## src/rtl/ntsc_timing_ctrl.sv

```systemverilog
// NTSC horizontal/vertical timing generator feeding the chroma/luma datapath.
// Outputs are pipelined so active_dly/cb_dly line up with luma valid and luma_sync_d2 trails them by two clocks.
module ntsc_timing_ctrl #(
   parameter int unsigned H_TOTAL   = 2034,
   parameter int unsigned H_SYNC    = 150,
   parameter int unsigned H_BROAD   = 867,
   parameter int unsigned BURST_ST  = 170,
   parameter int unsigned BURST_LEN = 80,
   parameter int unsigned ACT_ST    = 300,
   parameter int unsigned ACT_LEN   = 1664,
   parameter int unsigned V_TOTAL   = 262,
   parameter int unsigned V_ACT_ST  = 20,
   parameter int unsigned V_ACT_LEN = 240,
   parameter int unsigned BLANK_LVL = 4
) (
   input  logic        clk_2x,
   input  logic        reset,
   input  logic        enable,
   input  logic [3:0]  luma,
   output logic        pix_req,
   output logic [10:0] pix_x,
   output logic [7:0]  pix_y,
   output logic        active_dly,
   output logic        cb_dly,
   output logic [3:0]  luma_sync_d2,
   output logic        frame_start,
   output logic [10:0] hcount,
   output logic [8:0]  vcount
);

   localparam int unsigned HW     = 11;
   localparam int unsigned VW     = 9;
   localparam int unsigned YW     = 8;
   localparam int unsigned LW     = 4;
   localparam int unsigned H_EQ   = H_SYNC / 2;
   localparam int unsigned H_HALF = H_TOTAL / 2;

   if (BURST_ST + BURST_LEN > ACT_ST) begin : g_window_overlap
      $error("burst window overlaps active window");
   end

   logic          eq_line;
   logic          vs_line;
   logic          act_line;
   logic          sync_lo;
   logic          burst_win;
   logic          act_win;
   logic [HW-1:0] hcount_nxt;
   logic [VW-1:0] vcount_nxt;
   logic          burst_s0;
   logic          sync_s0;
   logic          sync_s1;
   logic [LW-1:0] level_nxt;
   logic [LW-1:0] level_s2;

   // Line type and window decode for the current counter position
   always_comb begin
      eq_line  = (vcount <= VW'(2)) || ((vcount >= VW'(6)) && (vcount <= VW'(8)));
      vs_line  = (vcount >= VW'(3)) && (vcount <= VW'(5));
      act_line = (vcount >= VW'(V_ACT_ST)) && (vcount < VW'(V_ACT_ST + V_ACT_LEN));
      if (eq_line) begin
         sync_lo = (hcount < HW'(H_EQ)) ||
                   ((hcount >= HW'(H_HALF)) && (hcount < HW'(H_HALF + H_EQ)));
      end else if (vs_line) begin
         sync_lo = (hcount < HW'(H_BROAD)) ||
                   ((hcount >= HW'(H_HALF)) && (hcount < HW'(H_HALF + H_BROAD)));
      end else begin
         sync_lo = (hcount < HW'(H_SYNC));
      end
      burst_win = !eq_line && !vs_line &&
                  (hcount >= HW'(BURST_ST)) && (hcount < HW'(BURST_ST + BURST_LEN));
      act_win   = act_line &&
                  (hcount >= HW'(ACT_ST)) && (hcount < HW'(ACT_ST + ACT_LEN));
   end

   always_comb begin
      hcount_nxt = hcount;
      vcount_nxt = vcount;
      if (enable) begin
         if (hcount == HW'(H_TOTAL - 1)) begin
            hcount_nxt = '0;
            vcount_nxt = (vcount == VW'(V_TOTAL - 1)) ? '0 : vcount + VW'(1);
         end else begin
            hcount_nxt = hcount + HW'(1);
         end
      end
      // Sync tip wins over active video; everything else is blank level
      if (sync_s1) begin
         level_nxt = '0;
      end else if (active_dly) begin
         level_nxt = luma;
      end else begin
         level_nxt = LW'(BLANK_LVL);
      end
   end

   always_ff @(posedge clk_2x) begin
      if (reset) begin
         hcount      <= '0;
         vcount      <= '0;
         pix_req     <= 1'b0;
         pix_x       <= '0;
         pix_y       <= '0;
         frame_start <= 1'b0;
         burst_s0    <= 1'b0;
         sync_s0     <= 1'b0;
      end else begin
         hcount      <= hcount_nxt;
         vcount      <= vcount_nxt;
         pix_req     <= enable && act_win;
         pix_x       <= (enable && act_win) ? hcount - HW'(ACT_ST) : '0;
         pix_y       <= (enable && act_win) ? YW'(vcount - VW'(V_ACT_ST)) : '0;
         frame_start <= enable && (hcount == '0) && (vcount == '0);
         burst_s0    <= enable && burst_win;
         sync_s0     <= enable && sync_lo;
      end
   end

   // S1..S3: flags travel with the data so every output stays aligned
   always_ff @(posedge clk_2x) begin
      if (reset) begin
         active_dly   <= 1'b0;
         cb_dly       <= 1'b0;
         sync_s1      <= 1'b0;
         level_s2     <= '0;
         luma_sync_d2 <= '0;
      end else begin
         active_dly   <= pix_req;
         cb_dly       <= burst_s0;
         sync_s1      <= sync_s0;
         level_s2     <= level_nxt;
         luma_sync_d2 <= level_s2;
      end
   end

endmodule
```

## config.mk

```make
export PLATFORM = ihp-sg13g2
export DESIGN_NAME = ntsc_timing_ctrl
export DESIGN_NICKNAME = d
export VERILOG_FILES = /design/src/rtl/ntsc_timing_ctrl.sv
export SDC_FILE = /design/constraint.sdc
export NUM_CORES = 1
export LEC_CHECK = 0
export ABC_AREA = 1
export BUFFER_PORTS_ARGS = -buffer_cell sg13g2_buf_1
export CORE_ASPECT_RATIO = 0.5
export CORE_MARGIN = 22
export CORE_UTILIZATION = 35
export DETAILED_ROUTE_END_ITERATION = 10
export PLACE_DENSITY = 0.62
export SLEW_MARGIN = 20
export SYNTH_ARGS = -nofsm -noshare
export SYNTH_HDL_FRONTEND = slang
export SYNTH_SLANG_ARGS = --single-unit
```

## constraint.sdc

```tcl
create_clock -name clk_2x -period 1.6 [get_ports clk_2x]
set_input_delay 0.24 -clock clk_2x [delete_from_list [all_inputs] [get_ports clk_2x]]
set_output_delay 0.24 -clock clk_2x [all_outputs]
set_load 0.005 [all_outputs]
```

# Word-level counts from Yosys, hierarchy flattened
# Cells that the tools add are included.
[word_totals]
register_bits = 54
inputBits = 7
output_inout_bits = 47
[classes]
addsub = 4
magnitude_cmp = 17
n_eq_ne = 2
n_mux = 5
n_bitwise = 2
reduce_logical = 26
[op_table]
columns = ["cell", "count"]
rows = [
  ["less-than comparator 11 bit, second input constant", 3],
  ["less-than comparator 11 x 8 -> 1 bit, second input constant", 2],
  ["logical AND 1 bit", 15],
  ["adder 11 x 1 -> 11 bit, second input constant", 1],
  ["== test 11 bit, second input constant", 1],
  [">= comparator 11 x 10 -> 1 bit, second input constant", 1],
  [">= comparator 11 x 8 -> 1 bit, second input constant", 1],
  [">= comparator 11 x 9 -> 1 bit, second input constant", 1],
  ["logical NOT 11 bit", 1],
  ["less-than comparator 11 x 10 -> 1 bit, second input constant", 1],
  ["less-than comparator 11 x 7 -> 1 bit, second input constant", 1],
  ["two-way mux 11 bit", 1],
  ["subtractor 11 x 9 -> 11 bit, second input constant", 1],
  ["adder 9 x 1 -> 9 bit, second input constant", 1],
  ["== test 9 bit, second input constant", 1],
  [">= comparator 9 x 2 -> 1 bit, second input constant", 1],
  [">= comparator 9 x 3 -> 1 bit, second input constant", 1],
  [">= comparator 9 x 5 -> 1 bit, second input constant", 1],
  ["less-or-equal comparator 9 x 2 -> 1 bit, second input constant", 1],
  ["less-or-equal comparator 9 x 3 -> 1 bit, second input constant", 1],
  ["less-or-equal comparator 9 x 4 -> 1 bit, second input constant", 1],
  ["logical NOT 9 bit", 1],
  ["less-than comparator 9 bit, second input constant", 1],
  ["two-way mux 9 bit", 1],
  ["9 further kinds", 15],
]

# Logic depth before layout (Yosys ltp)
# Gate-level depths: netlist (run 1).
[depth]
depth_word = 8
mapped_depth = 11
mapped_depth_nobuf = 10

# Least setup slack after synthesis (run 1)
# Ideal clock, no wire load.
[synth_path]
kind = "register to register"
startpoint = "register hcount[2]"
endpoint = "register pix_x[5]"
arrival_time_ps = 978
path_slack_ps = 502
stages_incl_launch_ff = 11
path_cell_list = "dfrbpq_1 -> buf_16 -> nand2_2 -> nand2_2 -> a21oi_2 -> nand2b_1 -> nand2_1 -> nand2b_1 -> buf_8 -> buf_8 -> nor2_1"
[synth_between]
elab_chain_len = 6
word_cells_on_any_way = 8
cone_classes = "add/sub: 1; order compare: 2; bitwise: 1; reduce/logical: 4"
[synth_rtl]
columns = ["item", "line_no", "rtl"]
rows = [
  ["start: declaration", "27", "output logic [10:0] hcount,"],
  ["start signal: assignment", "108", "hcount <= hcount_nxt;"],
  [">= comparator 11 x 9 -> 1 bit", "73", "(hcount >= HW'(ACT_ST)) && (hcount < HW'(ACT_ST + ACT_LEN));"],
  ["logical AND 1 bit", "72", "act_win = act_line &&"],
  ["logical AND 1 bit", "73", ""],
  ["logical AND 1 bit", "111", "pix_x <= (enable && act_win) ? hcount - HW'(ACT_ST) : '0;"],
  ["inverter 1 bit (no line)", "n/a", ""],
  ["OR reduction 2 bit (no line)", "n/a", ""],
  ["end signal: assignment", "111", ""],
  ["end: declaration", "21", "output logic [10:0] pix_x,"],
]
# Several ways; a longest one is shown, not always the timed one.
# A chain may end at the register's enable or synchronous reset.

# Final worst setup path (run 1)
[layout_path]
startpoint = "register vcount[2]"
endpoint = "register pix_x[4]"
[layout_between]
elab_chain_len = 7
word_cells_on_any_way = 8
cone_classes = "order compare: 2; bitwise: 1; reduce/logical: 5"
[layout_rtl]
columns = ["item", "line_no", "rtl"]
rows = [
  ["start: declaration", "28", "output logic [8:0] vcount"],
  ["start signal: assignment", "109", "vcount <= vcount_nxt;"],
  [">= comparator 9 x 5 -> 1 bit / less-than comparator 9 bit (equally long branches)", "60", "act_line = (vcount >= VW'(V_ACT_ST)) && (vcount < VW'(V_ACT_ST + V_ACT_LEN));"],
  ["logical AND 1 bit *", "60", ""],
  ["logical AND 1 bit *", "72", ""],
  ["logical AND 1 bit *", "73", ""],
  ["logical AND 1 bit *", "111", ""],
  ["inverter 1 bit (no line) *", "n/a", ""],
  ["OR reduction 2 bit (no line) *", "n/a", ""],
]
# Every way passes the cells marked *; elsewhere a longest branch is shown, timed or not.

==> impl_metrics.env, run 1 <==
export IMPL_outcome="completed"
export IMPL_synth_compound_area_share_pct=5.99
export IMPL_post_synth_top_count_cell="nor2_1"
export IMPL_worstPathArrival_ns=1.41
export IMPL_cpPeakStageDelay_ns=0.26
export IMPL_grt_ovfl_total=0
export IMPL_cts_buffers=9
export IMPL_fanout_violations=0
export IMPL_synth_seq_cells=54
export IMPL_synthTopCellsByArea="dfrbpq_1 54%, nor2_1 8.1%, nand2_1 7.0%"
export IMPL_fp_dieH_um=128
export IMPL_die_x_um=211
export IMPL_gp_congestion=0.498
export IMPL_cts_tree="done"
export IMPL_fmax_mhz=733
export IMPL_final_area_um2=5870
export IMPL_routed_wl_um=9410
export IMPL_area_delta_synth_final_pct=19.7
export IMPL_clock_sinks=54
export IMPL_timing_final_hold_violations=0
export IMPL_timing_max_transition_violations_final=0
export IMPL_dpl_hpwl_um=7660
export IMPL_io_buffers=53
export IMPL_clockBufferDepth=2
export IMPL_finClkSkew_ns=0.00328
export IMPL_setup_viol=0
export IMPL_cts_setup_buffers=0
export IMPL_grt_pass1_vias=2249
export IMPL_syn_area_um2=4910
export IMPL_wl_metal2_um=5170
export IMPL_path_cells="inv_2 > a21oi_1 > nor2_1 > nor3_1 > nand2_1 > nand2b_1 > buf_2 > nor2b_1"
export IMPL_nets=445
export IMPL_drc=0
export IMPL_clk_pin_slew_ns=0.03
export IMPL_fp_row_count=21
export IMPL_synth_top_cell_area_share_pct=53.9
export IMPL_synth_mux_area_share_pct=0
export IMPL_wl_metal4_um=74
export IMPL_synth_simple_area_share_pct=30.8
export IMPL_crit_slowest_cell="dfrbpq_1"
export IMPL_p_int_uw=2270
export IMPL_antenna_found_initial=0
export IMPL_drt_iter0_markers=102
export IMPL_fin_setup_tns_ns=0
export IMPL_p_leak_uw=0.475
export IMPL_ys_seq_area_share_pct=53.9
export IMPL_synth_comb_area_leader="simple AND/OR/NAND/NOR gates"
export IMPL_syn_inst=313
export IMPL_first_pass_iters=4
export IMPL_wl_metal3_um=4170
export IMPL_path_buf_inv=2
export IMPL_rsz0062_at_grt="false"
export IMPL_tightestPinTransition_ns=0.226
export IMPL_die_area_um2=27000
export IMPL_cp_start_kind="register"
export IMPL_min_path_type="in2reg"
export IMPL_tap_cells=0
export IMPL_whs_path_depth=2
export IMPL_htreeDepth=3
export IMPL_final_util_pct=44.3
export IMPL_slew_headroom_pct=91.0
export IMPL_ys_types=30
export IMPL_synth_main_ff_cell="dfrbpq_1"
export IMPL_drive_gt1_share_pct=7.31
export IMPL_seqPwrFrac_pct=70.1
export IMPL_track_usage_pct=4.87
export IMPL_io_pins=54
export IMPL_holdBufCountCts=0
export IMPL_diodes=0
export IMPL_power_switching_uw=354
export IMPL_required_ns=1.65
export IMPL_ys_top_cells_by_count="55 x nor2_1, 54 x dfrbpq_1, 47 x nand2_1"
export IMPL_avgViaCountPerCell=4.96
export IMPL_ir_drop_uv=11900
export IMPL_grt_pass1_wl_um=14500
export IMPL_core_um2=13300
export IMPL_power_frac_clock_pct=27.6
export IMPL_path_delay_family="simple AND/OR/NAND/NOR gates"
export IMPL_cts_root_buffer="buf_8"
export IMPL_cap_violations=0
export IMPL_crit_fanout=8
export IMPL_r2r_cells=8
export IMPL_layout_worst_path_cycle_share_pct=85.3
export IMPL_grt_max_degree=9
export IMPL_dpl_cell_area_um2=5650
export IMPL_clk_latency_ns=0.18
export IMPL_cp_num_cells=8
export IMPL_worstSetupEndpointType="register"
export IMPL_period_needed_ns=1.36
export IMPL_initial_core_util_pct=37.0
export IMPL_p_per_area_nw_per_um2=447
export IMPL_vias=2174
export IMPL_yosysTopAreaCell="dfrbpq_1"
export IMPL_comb_power_share_pct=2.2
export IMPL_ctsResizeCount=0
export IMPL_antenna_left=0
export IMPL_yosys_warnings=1
export IMPL_syn_area_per_cell_um2=15.7
export IMPL_wl_per_cell_um=21.5
export IMPL_setup_worst_path_class="reg2reg"
export IMPL_synth_xor_area_share_pct=2.66
export IMPL_swShare_pct=13.5
==> stage by stage <==
| stage | hold slack, ns | worst slack, ns | total power [µW] | std cells |
|---|---|---|---|---|
| 2_1_floorplan | 0.232 | 0.502 | 1900 | 366 |
| 6_report | 0.210 | 0.236 | 2630 | 438 |
| 4_1_cts | 0.197 | 0.202 | 2650 | 438 |
| 3_3_place_gp | 0.234 | 0.230 | 1920 | 427 |
| 5_1_grt | 0.191 | 0.0391 | 2710 | 438 |
| 3_5_place_dp | 0.238 | 0.226 | 1920 | 427 |
==> state kept, by name (all words and copies together), names as in the netlist <==
| register | cells |
|---|---|
| pix_x | 11 |
| hcount | 11 |
| frame_start | 1 |
| pix_req | 1 |
| luma_sync_d2 | 4 |
| cb_dly | 1 |
| pix_y | 8 |
| sync_s1 | 1 |
| sync_s0 | 1 |
| vcount | 9 |
| level_s2 | 4 |
| active_dly | 1 |
| burst_s0 | 1 |
==> final timing paths <==
kind	slack, ns	startpoint	endpoint
hold / removal	0.21	luma[0]	level_s2[0]
setup reg to reg	0.24	vcount[2]	pix_x[4]
setup / recovery	0.24	vcount[2]	pix_x[4]
hold reg to reg	0.25	sync_s1	level_s2[2]
==> placed cells by master, fill, tap and decap left out, types with 2 or more instances in the layout <==
master	netlist	final
nand2b_1	4	4
buf_1	1	64
nor2b_1	16	16
xor2_1	2	2
nand4_1	4	4
a221oi_1	2	2
nand3b_1	2	2
buf_8	3	9
buf_2	0	2
nand2_1	47	47
dfrbpq_1	54	54
xnor2_1	7	7
nor2_2	6	6
tiehi	1	54
inv_2	3	3
nor3_1	18	18
nand2_2	7	7
a21oi_1	16	16
nand3_1	13	13
nor3_2	3	3
nor2_1	55	55
o21ai_1	9	9
inv_1	32	34
==> routing by layer <==
layer   part of all wire, %  GRT usage [%]  vias to the layer above
Metal4                 0.79              0                        0
Metal3                   44           8.07                       21
Metal5                    0              0                        -
Metal2                   55           11.9                      908
Metal1                    -              -                     1245
==> cells by family (layout without fill, tap and decap cells) <==
| logic type | after synthesis | in the layout |
|---|---|---|
| and+or+nand+nor | 179 | 179 |
| AOI/OAI and AO/OA | 30 | 30 |
| xor gates and xnor gates | 9 | 9 |
| DFF | 54 | 54 |
| other | 1 | 54 |
| buffers and inverters | 40 | 112 |
==> power groups by stage <==
stage / Combinational (µW) / Clock [µW] / Sequential (µW)
2_1_floorplan: 40.7 / 0 / 1860
3_3_place_gp: 58.0 / 0 / 1860
3_5_place_dp: 57.5 / 0 / 1860
4_1_cts: 57.6 / 750 / 1840
5_1_grt: 67.5 / 804 / 1840
6_report: 58.1 / 726 / 1840
==> final cells by class <==
type	count	area (µm²)
Multi-Input combinational cell	218	1930
Clock buffer	9	212
Clock inverter	2	10.9
Fill cell	843	7390
Timing Repair Buffer	66	483
Sequential cell	54	2650
Inverter	35	196
Tie cell	54	392
==> worst reg2reg max path: stages, from the launching register on <==
cell and delay [ns]:
dfrbpq_1 0.26, inv_2 0.09, a21oi_1 0.16, nor2_1 0.08
nor3_1 0.11, nand2_1 0.07, nand2b_1 0.23, buf_2 0.18
nor2b_1 0.07
(Power assumes the default switching activity.)
==> run 2: changes to the inputs <==
--- a/config.mk
+++ b/config.mk
@@ -6,12 +6,11 @@
 export NUM_CORES = 1
 export LEC_CHECK = 0
 export ABC_AREA = 1
-export BUFFER_PORTS_ARGS = -buffer_cell sg13g2_buf_1
+export BUFFER_PORTS_ARGS = -buffer_cell sg13g2_buf_2
 export CORE_ASPECT_RATIO = 0.5
 export CORE_MARGIN = 22
-export CORE_UTILIZATION = 35
+export CORE_UTILIZATION = 30
 export DETAILED_ROUTE_END_ITERATION = 10
-export PLACE_DENSITY = 0.62
 export SLEW_MARGIN = 20
 export SYNTH_ARGS = -nofsm -noshare
 export SYNTH_HDL_FRONTEND = slang
==> impl_metrics.env, run 2 (same netlist as run 1, synthesis figures left out) <==
export IMPL_cts_root_buffer="buf_8"
export IMPL_worstPathArrival_ns=1.41
export IMPL_drive_gt1_share_pct=19.5
export IMPL_io_pins=54
export IMPL_slew_headroom_pct=91.3
export IMPL_mostFrequentLayoutCells="55 x nor2_1, 55 x buf_2, 54 x dfrbpq_1, 54 x tiehi, 47 x nand2_1"
export IMPL_avgViaCountPerCell=5.17
export IMPL_nets=442
export IMPL_wl_per_cell_um=22.2
export IMPL_fin_setup_tns_ns=0
export IMPL_antenna_left=0
export IMPL_vias=2249
export IMPL_min_from="luma[3]"
export IMPL_grt_pass1_vias=2292
export IMPL_die_x_um=225
export IMPL_cp_start_kind="register"
export IMPL_wl_metal2_um=5370
export IMPL_fanout_violations=0
export IMPL_layout_worst_path_cycle_share_pct=84.9
export IMPL_gp_congestion=0.488
export IMPL_tap_cells=0
export IMPL_final_util_pct=37.9
export IMPL_hold_ws_ns=0.215
export IMPL_tightestPinTransition_ns=0.219
export IMPL_fp_dieH_um=134
export IMPL_ctsResizeCount=0
export IMPL_clockBufferDepth=2
export IMPL_cts_buffers=9
export IMPL_setup_worst_path_class="reg2reg"
export IMPL_grt_max_degree=9
export IMPL_p_leak_uw=0.625
export IMPL_finClkSkew_ns=0.00354
export IMPL_power_switching_uw=370
export IMPL_crit_slowest_cell="dfrbpq_1"
export IMPL_top_regs="hcount: 11 flops, pix_x: 11 flops, vcount: 9 flops"
export IMPL_setup_slack_ns=0.242
export IMPL_worstSetupEndpointType="register"
export IMPL_wl_metal4_um=161
export IMPL_pre_cts_slack_ns=0.250
export IMPL_clock_sinks=54
export IMPL_cap_violations=0
export IMPL_path_cells="inv_1 > nor3_2 > nand3_1 > nor2_2 > buf_1 > nand2_2 > nor2_2 > nor2_1 > nor2_1"
export IMPL_area_delta_synth_final_pct=21.2
export IMPL_regArea_um2=2650
export IMPL_grt_ovfl_total=0
export IMPL_die_area_um2=30200
export IMPL_fmax_mhz=736
export IMPL_first_pass_iters=4
export IMPL_seqPwrFrac_pct=69.7
export IMPL_drc=0
export IMPL_diodes=0
export IMPL_power_frac_clock_pct=28.0
export IMPL_cts_setup_buffers=0
export IMPL_multi_input_area_um2=1930
export IMPL_grt_pass1_wl_um=15000
export IMPL_wl_metal3_um=4130
export IMPL_track_usage_pct=4.43
export IMPL_r2r_start="hcount[6]"
export IMPL_cts_tree="done"
export IMPL_dpl_hpwl_um=7710
export IMPL_required_ns=1.66
export IMPL_rsz0062_at_grt="false"
export IMPL_crit_fanout=8
export IMPL_fp_row_count=23
export IMPL_comb_power_share_pct=2.3
export IMPL_timing_max_transition_violations_final=0
export IMPL_drt_iter0_markers=105
export IMPL_cpPeakStageDelay_ns=0.24
export IMPL_setup_viol=0
export IMPL_timing_final_hold_violations=0
export IMPL_clk_pin_slew_ns=0.03
export IMPL_period_needed_ns=1.36
export IMPL_swShare_pct=14.0
export IMPL_htreeDepth=3
export IMPL_min_path_type="in2reg"
export IMPL_clk_latency_ns=0.18
export IMPL_crit_path_start="hcount[6]"
export IMPL_nFillCells=1036
export IMPL_p_int_uw=2270
export IMPL_ir_drop_uv=11600
export IMPL_core_um2=15700
export IMPL_p_per_area_nw_per_um2=445
export IMPL_initial_core_util_pct=31.3
export IMPL_holdBufCountCts=0
export IMPL_antenna_found_initial=0
export IMPL_routed_wl_um=9660
export IMPL_io_buffers=53
export IMPL_outcome="completed"
[run 2: cell count changes in the layout (fill, tap and decap cells not counted), sizes merged]
| cell | previous run | this run |
|---|---|---|
| buf | 75 | 72 |
[run 2: per-layer routing]
metal | part of all wire (%) | global-route usage (%) | vias to the layer above
Metal3 | 43 | 7.04 | 45
Metal1 | - | - | 1239
Metal2 | 56 | 11.2 | 965
Metal5 | 0 | 0 | -
Metal4 | 1.7 | 0 | 0
[run 2: cell type report]
| cell class | instances | area share [%] |
|---|---|---|
| Multi-Input combinational cell | 218 | 32.5 |
| Inverter | 35 | 3.29 |
| Tie cell | 54 | 6.59 |
| Sequential cell | 54 | 44.5 |
| Timing Repair Buffer | 63 | 9.37 |
| Clock inverter | 2 | 0.183 |
| Clock buffer | 9 | 3.57 |
[run 2: stage by stage]
| step | cells | instance area, µm² | power, µW |
|---|---|---|---|
| 3_5_place_dp | 424 | 5720 | 1920 |
| 4_1_cts | 435 | 5950 | 2670 |
| 5_1_grt | 435 | 5950 | 2730 |
| 2_1_floorplan | 366 | 5290 | 1900 |
| 3_3_place_gp | 424 | 5720 | 1920 |
| 6_report | 435 | 5950 | 2640 |
[run 2: final timing paths]
check | endpoint | slack, ns | cells past startpoint
max reg2reg | vcount[8] | 0.24 | 9
min reg2reg | luma_sync_d2[3] | 0.26 | 1
max | vcount[8] | 0.24 | 9
min | level_s2[3] | 0.21 | 2
[run 2: power by group through the flow]
stage	clock (µW)	sequential, µW	combinational (µW)
after floorplan	0	1860	40.7
after global placement	0	1860	60.3
after detailed placement	0	1860	59.8
after CTS	769	1840	59.9
after global routing	818	1840	69.0
final	742	1840	60.6
[run 2: worst max-delay path, delay by kind of cell, from the launching register on]
kind | cells | cell delay, ns
DFF | 1 | 0.24
buffers and inverters | 2 | 0.34
and+or+nand+nor | 7 | 0.65
